--- src/rtl/rgb_pwm_driver.sv ---
`default_nettype none
// ============================================================================
// Module   : rgb_pwm_driver
// Purpose  : Three-channel RGB PWM driver with period-aligned shadow duties
//            and cross-fade between the active and previous colour channel.
//            Optional macro RGB_PWM_GAMMA_EN: squared (gamma) duty correction.
// Revision : 1.0 - initial release
// ============================================================================
module rgb_pwm_driver #(
    parameter int PWM_INTERVAL   = 1200,
    parameter bit LED_ACTIVE_LOW = 1'b1,
    parameter int DW             = $clog2(PWM_INTERVAL)
) (
    input  logic          clk,
    input  logic          rst,
    input  logic [DW-1:0] pwm_value,
    input  logic [1:0]    state,
    output logic          red,
    output logic          green,
    output logic          blue,
    output logic          period_start
);

    localparam logic [DW-1:0] c_pwm     = DW'(PWM_INTERVAL);
    localparam logic [DW-1:0] c_cnt_max = DW'(PWM_INTERVAL - 1);

    logic [DW-1:0]        r_cnt;
    logic [DW-1:0]        w_cnt_next;
    logic                 r_rst_d;
    logic                 r_period_start;
    logic [DW-1:0]        w_sat;
    logic [DW-1:0]        w_din_next;
    logic [DW-1:0]        r_d_in;
    logic [1:0]           r_st_in;
    logic [2:0][DW-1:0]   w_duty;
    logic [2:0][DW-1:0]   r_shadow;
    logic [2:0]           r_on;

    assign w_sat = (pwm_value >= c_pwm) ? c_pwm : pwm_value;

`ifdef RGB_PWM_GAMMA_EN
    logic [2*DW-1:0] w_sq;
    assign w_sq       = {{DW{1'b0}}, w_sat} * {{DW{1'b0}}, w_sat};
    assign w_din_next = DW'(w_sq / (2*DW)'(PWM_INTERVAL));
`else
    assign w_din_next = w_sat;
`endif

    // The first cycle after reset holds the counter at 0 so it carries the period_start pulse.
    always_comb begin
        w_cnt_next = r_cnt + DW'(1);
        if (r_rst_d || (r_cnt == c_cnt_max)) begin
            w_cnt_next = '0;
        end
    end

    // Active channel k gets d_in, channel (k+2) mod 3 gets the complement.
    always_comb begin
        w_duty = '0;
        case (r_st_in)
            2'd0: begin
                w_duty[0] = r_d_in;
                w_duty[2] = c_pwm - r_d_in;
            end
            2'd1: begin
                w_duty[1] = r_d_in;
                w_duty[0] = c_pwm - r_d_in;
            end
            2'd2: begin
                w_duty[2] = r_d_in;
                w_duty[1] = c_pwm - r_d_in;
            end
            default: w_duty = '0;
        endcase
    end

    always_ff @(posedge clk) begin
        if (rst) begin
            r_cnt          <= '0;
            r_rst_d        <= 1'b1;
            r_period_start <= 1'b0;
            r_d_in         <= '0;
            r_st_in        <= '0;
            r_shadow       <= '0;
            r_on           <= '0;
        end else begin
            r_rst_d        <= 1'b0;
            r_cnt          <= w_cnt_next;
            r_period_start <= (w_cnt_next == '0);
            r_d_in         <= w_din_next;
            r_st_in        <= state;
            if (r_cnt == c_cnt_max) begin
                r_shadow <= w_duty;
            end
            r_on <= {(r_cnt < r_shadow[2]), (r_cnt < r_shadow[1]), (r_cnt < r_shadow[0])};
        end
    end

    assign red          = r_on[0] ^ LED_ACTIVE_LOW;
    assign green        = r_on[1] ^ LED_ACTIVE_LOW;
    assign blue         = r_on[2] ^ LED_ACTIVE_LOW;
    assign period_start = r_period_start;

endmodule
`default_nettype wire
--- config.mk ---
export PLATFORM = ihp-sg13g2
export DESIGN_NAME = rgb_pwm_driver
export DESIGN_NICKNAME = d
export VERILOG_FILES = /design/src/rtl/rgb_pwm_driver.sv
export SDC_FILE = /design/constraint.sdc
export NUM_CORES = 1
export LEC_CHECK = 0
export BUFFER_PORTS_ARGS = -buffer_cell sg13g2_buf_2
export CORE_UTILIZATION = 30
export CTS_CLUSTER_DIAMETER = 40
export DETAILED_ROUTE_END_ITERATION = 8
export PLACE_DENSITY_LB_ADDON = 0.15
export SYNTH_ARGS = -nofsm -noshare
export SYNTH_HDL_FRONTEND = slang
export SYNTH_SLANG_ARGS = --single-unit
--- constraint.sdc ---
create_clock -name clk -period 1.9 [get_ports clk]
set_input_delay 0.19 -clock clk [delete_from_list [all_inputs] [get_ports clk]]
set_output_delay 0.19 -clock clk [all_outputs]
set_load 0.05 [all_outputs]
==> reports/metrics.csv <==
stage,metric,value,unit
global_route,grt Metal4 use,0,
run,MaxCap Viol Count,0,
global_route,first-pass GRT wire length,19.3,mm
timing,fin. max-slew vios,0,
route,Vias,2905,
critical_path,crit path kind,flip-flop to flip-flop,
logic_synthesis,Synth warnings,1,
route,Detailed Routing Iterations Pass 1,4,
power_and_ir_drop,power per cell area,470,mW/mm²
clock_tree,CTS tree,built,
clock_tree,CTS H-tree lvls,4,
global_route,largest net degree at the start of global routing,17,
logic_synthesis,cells after synthesis,420,
clock_tree,Hold Buf Count CTS,0,
power_and_ir_drop,Max VDD drop,23.9,mV
clock_tree,CTS Buf Count,17,
clock_tree,Clock Path Buffers,2,
critical_path,crit start category,flip-flop,
power_and_ir_drop,Design Power,3680,µW
timing,setup_tns,0,ns
clock_tree,"Setup Fix Bufs, Post-CTS",0,
floorplan,Starting Density,0.307,
final_layout,Area growth syn-to-layout,21.2,%
logic_synthesis,"Avg Cell Area, Syn",15.4,µm²
final_layout,share of cells above drive strength 1,0.0788,
timing,post-route clock period utilization,0.796,
clock_tree,"CTS clk-pin slew, worst paths",0.03,ns
final_layout,Antenna Cells,0,
clock_tree,# clock sinks,62,
critical_path,Critical Path RT,2.07,ns
timing,final hold vios,0,
route,via/cell ratio,5.59,
logic_synthesis,ys flop type,dfrbpq_1,
logic_synthesis,post-synth cell types,33,
route,ANT nets after route,0,
logic_synthesis,mapped cell area,0.00646,mm²
global_route,initial antenna violation count,0,
floorplan,Std-Cell Rows,38,
placement,DP HPWL,9.34,mm
floorplan,core footprint,0.0210,mm²
hold_path,HP Class,input port to flip-flop,
timing,fmax,661,MHz
timing,crit path time final,1.51,ns
outcome,failing checks,fanout limit,
global_route,Metal3 usage,0.0888,
global_route,vias in the first global route,2999,
critical_path,CP max FO,8,
floorplan,Die Wd,182,µm
logic_synthesis,"FF+latch count, synth",62,
route,Iter 0 DRT Violations,181,
critical_path,Worst setup EP type,flip-flop,
logic_synthesis,sequential share of the synthesized area,0.470,
final_layout,Final #Nets,535,
power_and_ir_drop,Leakage,0.859,µW
floorplan,tap cells,0,
clock_tree,later-pin clock latency in the skew report,0.29,ns
timing,Tightest Pin Transition,0.416,ns
placement,IO Port Bufs,18,
timing,RSZ-0062 raised after global routing,false,
outcome,status,finished with violations,
route,routed len/inst,23.1,µm
timing,clk_skew,0.00442,ns
route,residual DRC count,0,
critical_path,Crit path arrival time,1.68,ns
global_route,GRT Resource Usage Total,0.0527,
floorplan,Die Area,0.0330,mm²
clock_tree,CTS resizes,0,
floorplan,Ports,19,
global_route,Metal2 GRT Util,0.126,
floorplan,Die Ht,182,µm
timing,Slew headroom,0.834,
timing,final setup fails,0,
clock_tree,CTS Root Cell,buf_8,
route,final WL,12.0,mm
timing,max-fanout violation count,1,
global_route,Top Usage Layer GRT,Metal2,
global_route,GRT overflow,0,
placement,placer congestion estimate,0.496,
sequential cells by signal, indices dropped and copies added, names as in the netlist:
signal        flops
r_st_in           2
r_cnt            11
r_on              3
period_start      1
r_rst_d           1
r_d_in           11
r_shadow         33
stage by stage:
stage / instance area [µm²] / worst slack, ns / utilization / hold slack (ns) / instances
floorplan: 6900 / 0.502 / - / 0.222 / 481
global placement: 7070 / 0.398 / 0.336 / 0.289 / 501
detailed placement: 7070 / 0.395 / 0.336 / 0.290 / 501
CTS: 7830 / 0.376 / 0.372 / 0.0227 / 520
global route: 7830 / 0.244 / 0.372 / 0.0165 / 520
finish: 7830 / 0.388 / 0.372 / 0.0445 / 520
metal layers:
metal	routed length [µm]	vias up	share of wire
Metal5	0	-	0
Metal4	183	0	0.015
Metal3	5610	32	0.47
Metal2	6230	1269	0.52
Metal1	-	1604	-
cells in the mapped netlist, types with 2 or more instances:
library cell | instances | area share
nand3b_1 | 2 | 0.0039
nand2_1 | 27 | 0.030
inv_1 | 21 | 0.018
a22oi_1 | 9 | 0.015
nor3_1 | 20 | 0.028
nor2b_1 | 22 | 0.031
buf_1 | 27 | 0.030
xnor2_1 | 23 | 0.052
a21o_1 | 3 | 0.0059
xor2_1 | 16 | 0.036
and3_1 | 3 | 0.0059
and2_1 | 9 | 0.013
and4_1 | 2 | 0.0045
a221oi_1 | 17 | 0.038
nor4_1 | 9 | 0.015
a21oi_1 | 30 | 0.042
nand2b_1 | 25 | 0.035
dfrbpq_1 | 62 | 0.47
o21ai_1 | 26 | 0.037
nor2_1 | 48 | 0.054
nand3_1 | 6 | 0.0084
or2_1 | 2 | 0.0028
report_power, final:
part | switching [µW] | internal, µW
logic | 79.5 | 55.5
registers | 17.8 | 1790
clock network | 483 | 1260
cell type report:
type / instances / area [µm²]
Clock buffer: 17 / 749
Fill cell: 1359 / 13200
Clock inverter: 2 / 10.9
Timing Repair Buffer: 50 / 412
Sequential cell: 62 / 3040
Tie cell: 62 / 450
Inverter: 21 / 114
Multi-Input combinational cell: 306 / 3060
worst paths after layout:
check	start	to	slack [ns]	cells past startpoint
max	r_d_in[1]	r_shadow[32]	0.39	7
max reg2reg	r_d_in[1]	r_shadow[32]	0.39	7
min reg2reg	r_rst_d	r_cnt[3]	0.29	1
min	pwm_value[2]	r_d_in[2]	0.04	2
cells in the final DEF, fill, tap and decap left out, types with 23 or more instances in the layout:
master	instances
dfrbpq_1	62
tiehi	62
nor2_1	48
a21oi_1	30
buf_1	29
nand2_1	27
o21ai_1	26
nand2b_1	25
inv_1	23
xnor2_1	23
cell families (layout without fill, tap and decap cells):
kind of cell           after synthesis  in the layout  share of synthesized area
AO/OA/AOI/OAI                       86             86                      0.140
XOR/XNOR                            39             39                     0.0876
AND/OR/NAND/NOR                    180            180                      0.243
buffers and inverters               51             90                     0.0553
multiplexers                         1              1                    0.00281
flip-flops                          62             62                      0.470
other                                1             62                    0.00112
worst max-delay path, stage by stage, from the launching register on:
cell and delay (ns):
dfrbpq_1 0.24, or4_1 0.26, buf_1 0.15, a21o_1 0.19, nor4_1 0.17, xor2_1 0.16, nand4_1 0.12, a21oi_1 0.09
Note: power is estimated with default switching activity, not from simulation.
